==> config.mk <==
export PLATFORM = asap7
export DESIGN_NAME = mux_stream_rr
export DESIGN_NICKNAME = d
export VERILOG_FILES = /design/src/rtl/mux_stream_rr.sv
export SDC_FILE = /design/constraint.sdc
export NUM_CORES = 1
export LEC_CHECK = 0
export BUFFER_PORTS_ARGS = -buffer_cell BUFx2_ASAP7_75t_R
export CAP_MARGIN = 20
export CORE_ASPECT_RATIO = 0.5
export CORE_UTILIZATION = 45
export CORNER = TC
export DETAILED_ROUTE_END_ITERATION = 7
export PLACE_DENSITY = 0.78
export SYNTH_ARGS = -nofsm -noshare
export SYNTH_HDL_FRONTEND = slang
export SYNTH_SLANG_ARGS = --single-unit
==> constraint.sdc <==
# times in ps, capacitances in fF
create_clock -name clk -period 300 [get_ports clk]
set_input_delay 30 -clock clk [delete_from_list [all_inputs] [get_ports clk]]
set_output_delay 30 -clock clk [all_outputs]
set_load 0.5 [all_outputs]
==> src/rtl/mux_stream_rr.sv <==
// N-channel registered stream multiplexer with fixed-select and round-robin modes.
// The held beat is tagged with its source channel for downstream demultiplexing.
module mux_stream_rr #(
    parameter int unsigned N  = 4,
    parameter int unsigned W  = 8,
    parameter int unsigned SW = $clog2(N)
) (
    input  logic            clk,
    input  logic            rst,
    input  logic [N-1:0]    in_valid,
    input  logic [N*W-1:0]  in_data,
    output logic [N-1:0]    in_ready,
    input  logic            mode,
    input  logic [SW-1:0]   sel,
    output logic            out_valid,
    output logic [W-1:0]    out_data,
    output logic [SW-1:0]   out_chan,
    input  logic            out_ready
);

    logic          out_valid_q;
    logic [W-1:0]  out_data_q;
    logic [SW-1:0] out_chan_q;
    logic [SW-1:0] last_q;

    logic          load;
    logic          granted;
    logic [SW-1:0] grant;
    logic          rr_found;
    logic [SW-1:0] rr_idx;
    logic [SW-1:0] cand;
    logic [W-1:0]  chan_data [N];

    always_comb begin
        for (int i = 0; i < N; i++) begin
            chan_data[i] = in_data[i*W +: W];
        end
    end

    // Search starts one past the last round-robin grant and wraps.
    always_comb begin
        rr_found = 1'b0;
        rr_idx   = '0;
        cand     = '0;
        for (int k = 1; k <= N; k++) begin
            cand = SW'((int'(last_q) + k) % N);
            if (!rr_found && in_valid[cand]) begin
                rr_found = 1'b1;
                rr_idx   = cand;
            end
        end
    end

    always_comb begin
        load = !out_valid_q || out_ready;
        if (mode) begin
            granted = rr_found;
            grant   = rr_idx;
        end else begin
            granted = (32'(sel) < N) && in_valid[sel];
            grant   = sel;
        end
    end

    // Gated by rst so no handshake completes while reset is asserted.
    always_comb begin
        for (int i = 0; i < N; i++) begin
            in_ready[i] = !rst && load && granted && (grant == SW'(i));
        end
    end

    always_ff @(posedge clk or posedge rst) begin
        if (rst) begin
            out_valid_q <= 1'b0;
            out_data_q  <= '0;
            out_chan_q  <= '0;
            last_q      <= SW'(N - 1);
        end else if (load) begin
            if (granted) begin
                out_valid_q <= 1'b1;
                out_data_q  <= chan_data[grant];
                out_chan_q  <= grant;
                if (mode) begin
                    last_q <= grant;
                end
            end else begin
                out_valid_q <= 1'b0;
            end
        end
    end

    assign out_valid = out_valid_q;
    assign out_data  = out_data_q;
    assign out_chan  = out_chan_q;

endmodule

# Word-level counts from Yosys, hierarchy flattened
# Index checks and enable logic that the tools add are counted.
[classes]
add_sub_neg = 4
magnitude_cmp = 6
eq_ne = 3
muxes = 24
n_bitwise = 1
reduce_logical = 18
[ops]
columns = ["op", "n"]
rows = [
  ["$bmux W8 S2", 1],
  ["$mux W8", 2],
  ["$lt A2 B3 Y1 const B", 5],
  ["$mux W1", 11],
  ["$bmux W1 S2", 5],
  ["$mux W2", 5],
  ["$logic_and A1 B1 Y1", 9],
  ["$logic_not A1 Y1", 5],
  ["$add A2 B1 Y2 const B", 2],
  ["$add A2 B2 Y2 const B", 2],
  ["$eq A2 B2 Y1 const B", 2],
  ["$ge A3 B3 Y1 const B", 1],
  ["$not A2 Y3", 1],
  ["$reduce_and A3 Y1", 1],
  ["$eq A2 B1 Y1 const B", 1],
  ["$logic_not A2 Y1", 1],
  ["$reduce_and A2 Y1", 1],
  ["$logic_or A1 B1 Y1", 1],
]
[totals]
ff_bits = 13
in_bits = 42
output_inout_bits = 15
word_cells = 60

# Longest topological paths before layout
# Gate-level depths: netlist of the first run.
[logic_depth]
ltp_word = 18
ltp_mapped = 9
depth_no_buf = 6

# Worst setup path after synthesis of the first run
# Ideal clock, no wire load.
[synth_timing]
kind = "reg-to-reg"
startpoint = "register last_q[1]"
endpoint = "register out_data_q[7], in the netlist out_data[7]"
setup_ps = 8.5
arrival_time_ps = 284.7
t_required_ps = 291.5
slack_ps = 6.8
stages_incl_launch_ff = 10
n_path_buf = 3
period_less_slack_ps = 293.2
path_cell_list = "DFFASRHQNx1 BUFx6f INVx1 AO221x1 AO21x1 BUFx6f BUFx3 AND3x1 OR4x1 OA211x2"
[synth_between]
elab_chain_len = 18
word_cells_on_any_way = 33
classes_between = "4 x add/sub; 21 x mux; 1 x bitwise; 7 x reduce/logical"
[synth_lines]
columns = ["item", "line", "text"]
rows = [
  ["start, declared", "24", "logic [SW-1:0] last_q;"],
  ["start signal, assigned", "77", "last_q <= SW'(N - 1);"],
  ["start signal, assigned", "84", "last_q <= grant;"],
  ["$add A2 B1 Y2", "46", "cand = SW'((int'(last_q) + k) % N);"],
  ["$bmux W1 S2", "47", "if (!rr_found && in_valid[cand]) begin"],
  ["$mux W1 (not written as such)", "47", ""],
  ["$mux W1", "47", ""],
  ["$logic_not A1 Y1", "47", ""],
  ["$logic_and A1 B1 Y1", "47", ""],
  ["$mux W1", "47", ""],
  ["$logic_not A1 Y1", "47", ""],
  ["$logic_and A1 B1 Y1", "47", ""],
  ["$mux W1", "47", ""],
  ["$logic_not A1 Y1", "47", ""],
  ["$logic_and A1 B1 Y1", "47", ""],
  ["$mux W2", "47", ""],
  ["$mux W2", "56", "if (mode) begin"],
  ["$not A2 Y3 (not written as such)", "81", "out_data_q <= chan_data[grant];"],
  ["$bmux W8 S2", "81", ""],
  ["$mux W8 (not written as such) (2 in a row)", "81", ""],
  ["end signal, assigned", "81", ""],
  ["end, declared", "22", "logic [W-1:0] out_data_q;"],
]
# Parallel ways exist; a longest one is shown, timed or not. The select of a mux whose other input is x is not followed.
# A chain may end at the register's enable or synchronous reset.

# Worst setup path after layout of the first run
[layout_timing]
startpoint = "register last_q[1]"
endpoint = "output in_ready[3]"
[layout_between]
elab_chain_len = 16
word_cells_on_any_way = 31
classes_between = "4 x add/sub; 1 x eq/ne; 18 x mux; 8 x reduce/logical"
[layout_lines]
columns = ["item", "line", "text"]
rows = [
  ["$add A2 B1 Y2", "46", ""],
  ["$bmux W1 S2", "47", ""],
  ["$mux W1 (not written as such)", "47", ""],
  ["$mux W1", "47", ""],
  ["$logic_not A1 Y1", "47", ""],
  ["$logic_and A1 B1 Y1", "47", ""],
  ["$mux W1", "47", ""],
  ["$logic_not A1 Y1", "47", ""],
  ["$logic_and A1 B1 Y1", "47", ""],
  ["$mux W1", "47", ""],
  ["$logic_not A1 Y1", "47", ""],
  ["$logic_and A1 B1 Y1", "47", ""],
  ["$mux W2 / $mux W1 (equally long branches)", "47", ""],
  ["$mux W2 / $mux W1 (equally long branches)", "56", ""],
  ["$eq A2 B2 Y1 / $logic_and A1 B1 Y1 (equally long branches)", "68", "in_ready[i] = !rst && load && granted && (grant == SW'(i));"],
  ["$logic_and A1 B1 Y1 *", "68", ""],
  ["end, declared", "12", "output logic [N-1:0] in_ready,"],
]
# Mark *: on every way between the ends. The rest lies on a longest branch, timed or not. The select of a mux whose other input is x is not followed.

==> results.md, run 1 <==
- Status: finished with violations
- Violated checks: setup timing
- Reg2Reg Capture Point: out_data[2]$_DFFE_PP0P_
- Synth Cell Area: 18.2 um^2
- Fmax: approximately 2.9 GHz
- Number of antenna-violating nets in the routed design: 0
- PnR worst setup slack: -42.5 ps
- Critical path fanouts, max: 6
- Peak supply drop: 3010 uV
- CTS root buffer: BUFx2
- Vias in the first global route: 1,852
- Worst-Margin Slew: 105 ps
- Post-synth ARST share: 100%
- Number of fill cells: 225
- Data arrival, critical path: 313 ps
- Die Ht: 6.50 um
- Buf/Inv on CP: 3
- Seq/Total Area, Yosys: 27.1%
- GR Util M3: 16.6%
- HPWL Detailed: 360 um
- Multi-input gate area: 11.1 um^2
- Synth area leader: DFFASRHQNx1
- Routability cong.: 0.536
- Wire per inst: 1.65 um
- Hold crit path type: in2async
- Total CTS buffers: 3
- WL final: between 400 and 500 um
- Max-cap violations: 0
- CP startpoint: last_q[1]$_DFFE_PP1P_
- First-pass GRT wire length: 762 um
- Die X: 11.0 um
- DR vias: around 1,800
- Grt M2 use: 16.6%
- H-tree lvl count: 1
- Clock sink count: 13
- Initial DRT Pass Iterations: 3
- Unrepaired setup endpoints after global routing: true
- CTS tree: built
- R2r setup slk: -31 ps
- Pwr dens: between 10,000 and 15,000 nW/um^2
- Initial Util: between 40% and 50%
- CTS hold repair buffers: 0
- Distinct cells, synth: 23
- Period utilization: 114%
- Ys flop type: DFFASRHQNx1
- Clock Tree Buf Depth: 2
- Synth Register Bits: 13
- Top-area cell type share of the netlist area: 27.1%
- Final Max Slew Viols: 0
- Gr busiest metal: M2
- Final Util: 65.8%
- Clk slew on worst S/H paths: 25 ps
- Crit end category: output port
- Relative slew slack: 67.3%
- Nets: 288
- Slowest-stage cell, CP: DFFASRHQNx1
- Clock latency on the worst-skew pair: 42 ps
- Most common library cells after synthesis: 23 x INVx1, 18 x AND3x1, 15 x OA21x2
- Area Overhead vs Synth: 39.2%
- Syn avg cell area: 0.112 um^2
- CP most frequent cell: OR4x1
- Reg-to-Reg Start: last_q[1]$_DFFE_PP1P_
- Largest net degree at the start of global routing: 19
- Static Leak: 19.7 nW
- CP Launch Type: flop
- Ports: 57
- Sequential cell area: 4.93 um^2
- Worst Setup EP: in_ready[3]
- Die area: 71.4 um^2
- Hold Vio Cnt, Final: 0
- M4 usage: 2.18%
- Clock Skew: between 3 and 4 ps
- R2r worst-path depth: 8
- Vias per inst: 6.60
- Layout cell share with drive strength beyond 1: 48.2%
- Crit Path Category: reg2out
- Iter 0 DRT Violations: 31
- Total track usage: 8.22%
- Rows: 16
- Critical Path RT: 270 ps
- Synth area leaders: DFFASRHQNx1 27%, AND3x1 8.7%, OA21x2 8.4%
- Min cycle time layout: around 340 ps
- Core ar.: between 30 and 40 um^2
- Gr ovfl total: 0
- Max incr delay on CP: 78 ps
- Most numerous cell in the Yosys netlist: INVx1
- CP Cell Sequence: BUFx6f > OR4x1 > OA21x2 > AO21x2 > OR4x1 > INVx1 > BUFx3
- Final setup fails: 13
- Setup TNS: -311 ps
- Post-Syn Instances: 162
- Synth Warn #: 1
- Antenna Cells: 0
- DRC violations left: 0
- # port buffers: 56
- CP Depth: 7
- CP delay by family, top: flip-flops
==> sequential cells by signal (all words and copies together), names as in the netlist <==
signal,flops
out_valid,1
last_q,2
out_chan,2
out_data,8
==> per-layer routing <==
layer  routed length [um]  vias up
M1                      -      717
M2                    147      903
M3                    209      152
M4                     52       56
M5                     47        0
M6                      0        0
M7                      0        -
==> stage by stage <==
step / power [mW] / worst slack, ps / hold slack, ps / cell area (um^2) / cells
floorplan: 0.212 / 6.75 / 38.0 / 18.7 / 174
global placement: 0.259 / -2.95 / 60.7 / 23.9 / 264
detailed placement: 0.261 / -7.75 / 60.6 / 23.9 / 264
CTS: 0.310 / -40.6 / 9.43 / 25.3 / 277
global route: 0.323 / -51.8 / 11.5 / 25.3 / 277
finish: 0.310 / -42.5 / 10.9 / 25.3 / 277
==> worst min-delay path by stage <==
stage,start,to,slack [ps],depth (start not counted)
global route,rst,out_data[4]$_DFFE_PP0P_,11,3
detailed placement,rst,out_data[5]$_DFFE_PP0P_,61,3
CTS,rst,out_data[4]$_DFFE_PP0P_,9,3
finish,rst,out_valid$_DFFE_PP0P_,11,3
floorplan,rst,out_chan[0]$_DFFE_PP0P_,38,1
global placement,rst,out_data[5]$_DFFE_PP0P_,61,3
==> tightest hold or removal path: cells and delay by family <==
| kind | cells | cell delay [ps] |
|---|---|---|
| buffers and inverters | 3 | 57 |
==> power by group <==
group / internal (mW) / leakage, nW / switching [mW] / total [mW]
combinational: 0.111 / 17.0 / 0.0777 / 0.189
sequential: 0.0751 / 2.42 / 0.0157 / 0.0908
clock: 0.0135 / 0.273 / 0.0169 / 0.0304
total: 0.200 / 19.7 / 0.110 / 0.310
==> logic make-up after synthesis <==
logic type | after synthesis | share of synthesized area [%]
AOI/OAI and AO/OA | 49 | 28.2
buffers and inverters | 36 | 12.9
DFF | 13 | 27.1
other | 1 | 0.241
and+or+nand+nor | 63 | 31.5
==> cell type report <==
| cell class | instances | area share, % |
|---|---|---|
| multi-input combinational | 113 | 43.8 |
| clock buffer | 4 | 1.15 |
| sequential | 13 | 19.5 |
| tie | 13 | 2.25 |
| timing repair buffer | 79 | 25.7 |
| tap | 32 | 3.69 |
| inverter | 23 | 3.97 |
==> cell usage in the layout, fill, tap and decap left out, drive strengths merged, types with 3 or more instances in the layout <==
cell / instances
OA211: 9
AOI21: 3
DFFASRHQN: 13
TIEHI: 13
OR4: 12
AND3: 18
NAND2: 14
OAI21: 4
AO21: 15
BUF: 83
OA21: 15
NOR2: 7
INV: 23
AND2: 3
OR3: 5
OR2: 3
==> timing repair <==
action	CTS	global route
pin swaps	14	1
gates cloned	1	0
resized for setup	9	0
setup buffers	8	0
endpoints found under the setup margin	13	13
No activity file was read; power rests on OpenSTA's default activity.
==> run 2, diff against run 1 <==
==> constraint.sdc (replaced) <==
# times in ps, capacitances in fF
create_clock -name clk -period 300 [get_ports clk]
set_input_delay 60 -clock clk [delete_from_list [all_inputs] [get_ports clk]]
set_output_delay 60 -clock clk [all_outputs]
set_load 0.5 [all_outputs]
==> run 2 against run 1 <==
The run still ends with setup timing unresolved. Setup slack worse by 15 ps. Critical path depth grew 1. Sequential power decreased by 3.7%. Register-to-register slack gained 4 ps. Global-route usage grew 0.15 points. Largest cell class unchanged. Clock power up 2%. Routed wire length increased by 3.9%. Fmax shrank 4.2%. Critical path type unchanged. Clock skew increased by 0.16 ps. Power is 5.6% higher. Cell area grew 4.3%. Core utilization increased by 2.8 points.
==> results.md, run 2 (synthesis results as in run 1) <==
- Rows: 16 (unchanged)
- Gr ovfl total: 0 (unchanged)
- Fmax: 2.80 GHz (-4.2%)
- Clk slew on worst S/H paths: 26 ps (about the same)
- Placement Cell Area: 24.8 um^2 (+3.5%)
- Internal power: 0.211 mW (+5.8%)
- Period utilization: 119% (+5.0 points)
- Core ar.: 38.5 um^2 (unchanged)
- Min cycle time layout: 357 ps (+14.9 ps)
- Most frequent cells in the layout: 56 x BUFx2, 32 x BUFx3, 23 x INVx1
- Final setup fails: 10 (-3)
- Clock latency on the worst-skew pair: 43 ps (about the same)
- Largest net degree at the start of global routing: 21 (+2)
- Clock power frac: 9.5% (-0.3 points)
- Iter 0 DRT Violations: 38 (+23%)
- Max-cap violations: 0 (unchanged)
- Clock sink count: 13 (unchanged)
- Sw Share: 35.4% (-0.15 points)
- DRC violations left: 0 (unchanged)
- Gate power share: 63.8% (+2.9 points)
- Violated checks: setup timing
- CP Launch Type: flop
- DR vias: 1,888 (+3.3%)
- Max incr delay on CP: 68 ps (-10 ps)
- Wire per inst: 1.65 um (about the same)
- Multi-input gate area: 11.1 um^2 (-0.26%)
- Unrepaired setup endpoints after global routing: true
- Pwr dens: 12,400 nW/um^2 (+1.3%)
- Buf/Inv on CP: 3 (unchanged)
- DRT M2 WL: 150 um (+2.0%)
- Die Ht: 6.50 um (unchanged)
- CP Cell Sequence: BUFx3 > OAI21x1 > AO32x1 > OA21x2 > AO21x2 > BUFx3 > AND4x1 > BUFx3
- Clock Tree Buf Depth: 2 (unchanged)
- Critical path fanouts, max: 4 (-2)
- Initial Util: 47.2% (unchanged)
- M4 WL: 51 um (-1.9%)
- Vias in the first global route: 1,913 (+3.3%)
- M3 wire length: 228 um (+9.1%)
- Final Max Slew Viols: 0 (unchanged)
- Placed Cells: 273 (+3.4%)
- Slowest-stage cell, CP: DFFASRHQNx1
- Max FFs per register: 8 (unchanged)
- Flop pwr share: 26.7% (-2.6 points)
- Number of antenna-violating nets in the routed design: 0 (unchanged)
- H-tree lvl count: 1 (unchanged)
- Number of fill cells: 235 (+4.4%)
- Setup TNS: -332 ps (-20.8 ps)
- Hold crit path type: in2async
- CP most frequent cell: BUFx3
- Nets: 299 (+3.8%)
- Crit Path Category: reg2out
- Status: finished with violations
- Critical Path RT: 240 ps (-30 ps)
- Total CTS buffers: 3 (unchanged)
- Data arrival, critical path: 297 ps (-15 ps)
- Static Leak: 21.3 nW (+8.0%)
- Sequential cell area: 4.93 um^2 (unchanged)
- Layout Cells excl Fill: 288 (+4.0%)
- Worst-Margin Slew: 62.0 ps (-42.6 ps)
- CTS root buffer: BUFx2
- Layout cell share with drive strength beyond 1: 51.2% (+3.0 points)
- Finished Cell Area: 26.4 um^2 (+4.3%)
- PnR worst setup slack: -57.4 ps (-14.9 ps)
- Ports: 57 (unchanged)
- Routability cong.: 0.524 (-2.4%)
- WL final: 475 um (+3.9%)
- Clock Skew: 3.81 ps (+0.158 ps)
- Initial DRT Pass Iterations: 4 (+1)
- HPWL Detailed: 370 um (+2.6%)
- Sw Pwr: 0.116 mW (+5.1%)
- Relative slew slack: 80.6% (+13 points)
- First-pass GRT wire length: 783 um (+2.8%)
- Top sig layer: M5
- Die area: 71.4 um^2 (unchanged)
- CTS tree: built
- Hold Vio Cnt, Final: 0 (unchanged)
- Peak supply drop: 3190 uV (+5.8%)
- Leading cell type in the layout, fill and taps excluded: BUFx2
- Total track usage: 8.37% (+0.15 points)
- CP delay by family, top: compound AO/OA/AOI/OAI gates
- Vias per inst: 6.56 (-0.66%)
- Crit end category: output port
- Die X: 11.0 um (unchanged)
- Antenna Cells: 0 (unchanged)
- Worst hold slack: 39.5 ps (+28.6 ps)
- Area Overhead vs Synth: 45.2%
- # port buffers: 56 (unchanged)
-- run 2: area by class of cell --
type	count	area share [%]
Sequential cell	13	18.7
Inverter	23	3.81
Clock buffer	4	1.10
Timing Repair Buffer	91	28.8
Tie cell	13	2.15
Multi-Input combinational cell	112	41.9
Tap cell	32	3.54
-- run 2: power by group through the flow --
stage	sequential, mW	combinational, mW	clock, mW
floorplan	0.0889	0.125	0
finish	0.0874	0.209	0.0310
global placement	0.0902	0.173	0
global route	0.0888	0.218	0.0322
detailed placement	0.0905	0.174	0
CTS	0.0874	0.198	0.0309
-- run 2: routing by layer --
metal,global-route usage [%],vias up
M3,17.2,151
M1,-,738
M6,0,0
M5,4.61,0
M4,2.29,45
M2,17.0,954
M7,0,-
-- run 2: worst paths after layout --
| kind | slack, ps | cells after the start | from | end |
|---|---|---|---|---|
| worst max-delay path | -57 | 8 | last_q[0]$_DFFE_PP1P_ | in_ready[1] |
| worst min-delay path | 39 | 3 | rst | out_chan[1]$_DFFE_PP0P_ |
| worst max register to register | -27 | 9 | last_q[0]$_DFFE_PP1P_ | out_data[2]$_DFFE_PP0P_ |
| worst min register to register | 70 | 2 | out_chan[0]$_DFFE_PP0P_ | out_chan[0]$_DFFE_PP0P_ |
| max in group asynchronous | 224 | 3 | rst | last_q[1]$_DFFE_PP1P_ |
| min in group clk | 46 | 3 | out_ready | out_valid$_DFFE_PP0P_ |
-- run 2: what timing repair did --
action	CTS	global route
setup buffers	7	4
gates resized for setup	11	3
hold endpoints to repair	0	0
pin swaps	6	6
setup endpoints to repair	12	12
cloned	0	0
hold buffers	0	0
-- run 2: worst register-to-register path, stage delays in order, from the launching register on --
cell and delay [ps]:
DFFASRHQNx1 68, BUFx3 29, BUFx3 20, AO221x1 33
AO21x2 32, BUFx6f 24, BUFx6f 21, AND3x1 16
OR4x2 43, OA211x2 36
-- run 2: metrics by stage --
step	util [%]	worst slack (ps)	power, mW
after global placement	64.4	-19.9	0.263
after floorplan	-	-12.1	0.214
after detailed placement	64.4	-22.1	0.265
final	68.6	-57.4	0.327
after global routing	68.6	-66.0	0.339
after CTS	67.3	-58.5	0.317
==> run 3, diff against run 2 <==
--- a/config.mk
+++ b/config.mk
@@ -8,10 +8,10 @@
 export BUFFER_PORTS_ARGS = -buffer_cell BUFx2_ASAP7_75t_R
 export CAP_MARGIN = 20
 export CORE_ASPECT_RATIO = 0.5
-export CORE_UTILIZATION = 45
+export CORE_MARGIN = 0.5
+export CORE_UTILIZATION = 25
 export CORNER = TC
 export DETAILED_ROUTE_END_ITERATION = 7
-export PLACE_DENSITY = 0.78
 export SYNTH_ARGS = -nofsm -noshare
 export SYNTH_HDL_FRONTEND = slang
 export SYNTH_SLANG_ARGS = --single-unit
==> run 3 against run 2 <==
The flow still finishes with violations (setup timing). Critical path type unchanged. Core utilization decreased by 31 points. Non-clock buffer count down 2. Clock skew fell by 1.2 ps. Clock-buffer cell count unchanged. Flip-flop and latch count unchanged. Power is 1.8% lower. Routed wire length shrank 7.4%.
==> results.md, run 3 (synthesis results as in run 1) <==
- Status: finished with violations
- Violated checks: setup timing
- CP Cell Sequence: BUFx6f > OR4x1 > OA21x2 > AO21x2 > OR4x1 > INVx1 > BUFx3
- Pwr dens: 12,100 nW/um^2 (-2.5%)
- Vias in the first global route: 1,772 (-7.4%)
- Clock Skew: 2.62 ps (-1.19 ps)
- Period utilization: 121% (+2.0 points)
- HPWL Detailed: 361 um (-2.3%)
- Die Ht: 7.03 um (+8.2%)
- Clock power frac: 11.9% (+2.4 points)
- Core ar.: 71.2 um^2 (+85%)
- Sequential cell area: 4.93 um^2 (unchanged)
- Gate power share: 60.7% (-3.1 points)
- Data arrival, critical path: 304 ps (+6 ps)
- First-pass GRT wire length: 697 um (-11%)
- Number of antenna-violating nets in the routed design: 0 (unchanged)
- Fmax: 2.75 GHz (-1.7%)
- Nets: 297 (-0.67%)
- Total track usage: 5.85% (-2.5 points)
- # port buffers: 56 (unchanged)
- Rows: 22 (+6)
- Critical Path RT: 240 ps (about the same)
- Ports: 57 (unchanged)
- Final setup fails: 12 (+2)
- Max incr delay on CP: 68 ps (about the same)
- Iter 0 DRT Violations: 36 (-5.3%)
- Critical path fanouts, max: 5 (+1)
- Clock Tree Buf Depth: 2 (unchanged)
- Hold Vio Cnt, Final: 0 (unchanged)
- Initial Util: 25.5% (-22 points)
- Vias per inst: 6.18 (-5.7%)
- Worst-Margin Slew: 58.9 ps (-3.18 ps)
- Reg2Reg Capture Point: out_data[1]$_DFFE_PP0P_
- Leading cell type in the layout, fill and taps excluded: BUFx2
- Crit end category: output port
- Crit Path Category: reg2out
- Max-cap violations: 0 (unchanged)
- Multi-input gate area: 11.0 um^2 (-0.66%)
- WL final: 440 um (-7.4%)
- Internal power: 0.210 mW (-0.58%)
- M3 wire length: 222 um (-2.6%)
- Sw Pwr: 0.111 mW (-4.0%)
- DR vias: 1,843 (-2.4%)
- Tot Pwr: 0.322 mW (-1.8%)
- Placement Cell Area: 25.3 um^2 (+2.0%)
- Static Leak: 21.0 nW (-1.4%)
- Max FFs per register: 8 (unchanged)
- Gr ovfl total: 0 (unchanged)
- Unrepaired setup endpoints after global routing: true
- Number of fill cells: 364 (+55%)
- Most frequent cells in the layout: 54 x BUFx2, 29 x BUFx3, 22 x INVx1
- CP most frequent cell: OR4x1
- DRT M2 WL: 172 um (+15%)
- Largest net degree at the start of global routing: 14 (-33%)
- Total CTS buffers: 3 (unchanged)
- Reg-to-Reg Start: last_q[1]$_DFFE_PP1P_
- Die X: 13.1 um (+19%)
- H-tree lvl count: 1 (unchanged)
- Slowest-stage cell, CP: DFFASRHQNx1
- CP delay by family, top: simple AND/OR/NAND/NOR gates
- Peak supply drop: 3270 uV (+2.5%)
- Final Max Slew Viols: 0 (unchanged)
- Finished Cell Area: 26.6 um^2 (+0.72%)
- Worst hold slack: 36.4 ps (-3.05 ps)
- Antenna Cells: 0 (unchanged)
- Final Util: 37.3% (-31 points)
- CTS tree: built
- Clk slew on worst S/H paths: 18 ps (-8 ps)
- Clock latency on the worst-skew pair: 49 ps (+6 ps)
- Min cycle time layout: 364 ps (+6.11 ps)
- Layout cell share with drive strength beyond 1: 50.4% (-0.78 points)
- R2r setup slk: -33 ps (-6 ps)
- DRC violations left: 0 (unchanged)
- R2r worst-path depth: 9 (unchanged)
- CTS root buffer: BUFx4
- Area Overhead vs Synth: 46.2%
- Flop pwr share: 27.3% (+0.6 points)
- CP Launch Type: flop
- Relative slew slack: 81.6% (+0.99 points)
- Clock sink count: 13 (unchanged)
- Die area: 91.8 um^2 (+29%)
- Wire per inst: 1.48 um (-10%)
- M4 WL: 22 um (-57%)
- Hold crit path type: in2async
- Sw Share: 34.6% (-0.79 points)
- PnR worst setup slack: -63.5 ps (-6.11 ps)
- Routability cong.: 0.529 (+0.94%)
- Initial DRT Pass Iterations: 3 (-1)
- Buf/Inv on CP: 3 (unchanged)
[run 3: repair_timing]
item | in CTS | in global routing
cloned | 0 | 1
hold buffers | 0 | 0
gates resized for setup | 6 | 1
setup buffers | 2 | 5
pin swaps | 0 | 2
setup endpoints to repair | 13 | 12
[run 3: tightest hold or removal path: cells and delay by family]
kind	cells	cell delay [ps]
buffers and inverters	3	58
[run 3: worst max-delay path by stage]
stage	from	end	slack, ps	depth (start not counted)
finish	last_q[1]$_DFFE_PP1P_	in_ready[3]	-64	7
global route	last_q[1]$_DFFE_PP1P_	in_ready[1]	-70	8
CTS	last_q[1]$_DFFE_PP1P_	in_ready[1]	-59	8
detailed placement	in_valid[3]	in_ready[3]	-26	8
global placement	in_valid[3]	in_ready[3]	-23	8
floorplan	in_valid[1]	in_ready[3]	-12	8
[run 3: layout make-up]
class | count | share of cell area (%)
Multi-Input combinational cell | 112 | 41.3
Timing Repair Buffer | 89 | 27.9
Sequential cell | 13 | 18.5
Tap cell | 44 | 4.83
Inverter | 23 | 3.84
Tie cell | 13 | 2.14
Clock buffer | 4 | 1.43
[run 3: routing by layer]
| layer | track usage, % | share of wire (%) | vias to the layer above |
|---|---|---|---|
| M7 | 0 | 0 | - |
| M6 | 0 | 0 | 0 |
| M5 | 1.72 | 5.2 | 0 |
| M4 | 1.30 | 5.0 | 51 |
| M3 | 12.5 | 50 | 96 |
| M2 | 12.7 | 39 | 962 |
| M1 | - | - | 734 |
[run 3: power groups by stage]
stage	Clock (mW)	Sequential [mW]	Combinational (mW)
4_1_cts	0.0390	0.0876	0.184
5_1_grt	0.0400	0.0893	0.204
2_1_floorplan	0	0.0889	0.125
3_3_place_gp	0	0.0914	0.172
6_report	0.0384	0.0879	0.195
3_5_place_dp	0	0.0912	0.172
[run 3: metrics by stage]
step                      std cells  TNS (ps)  setup WS (ps)
after floorplan                 174     -13.7          -12.1
after global placement          286      -183          -23.4
after detailed placement        286      -228          -25.8
after CTS                       292      -221          -59.1
after global routing            298      -437          -69.5
final                           298      -372          -63.5
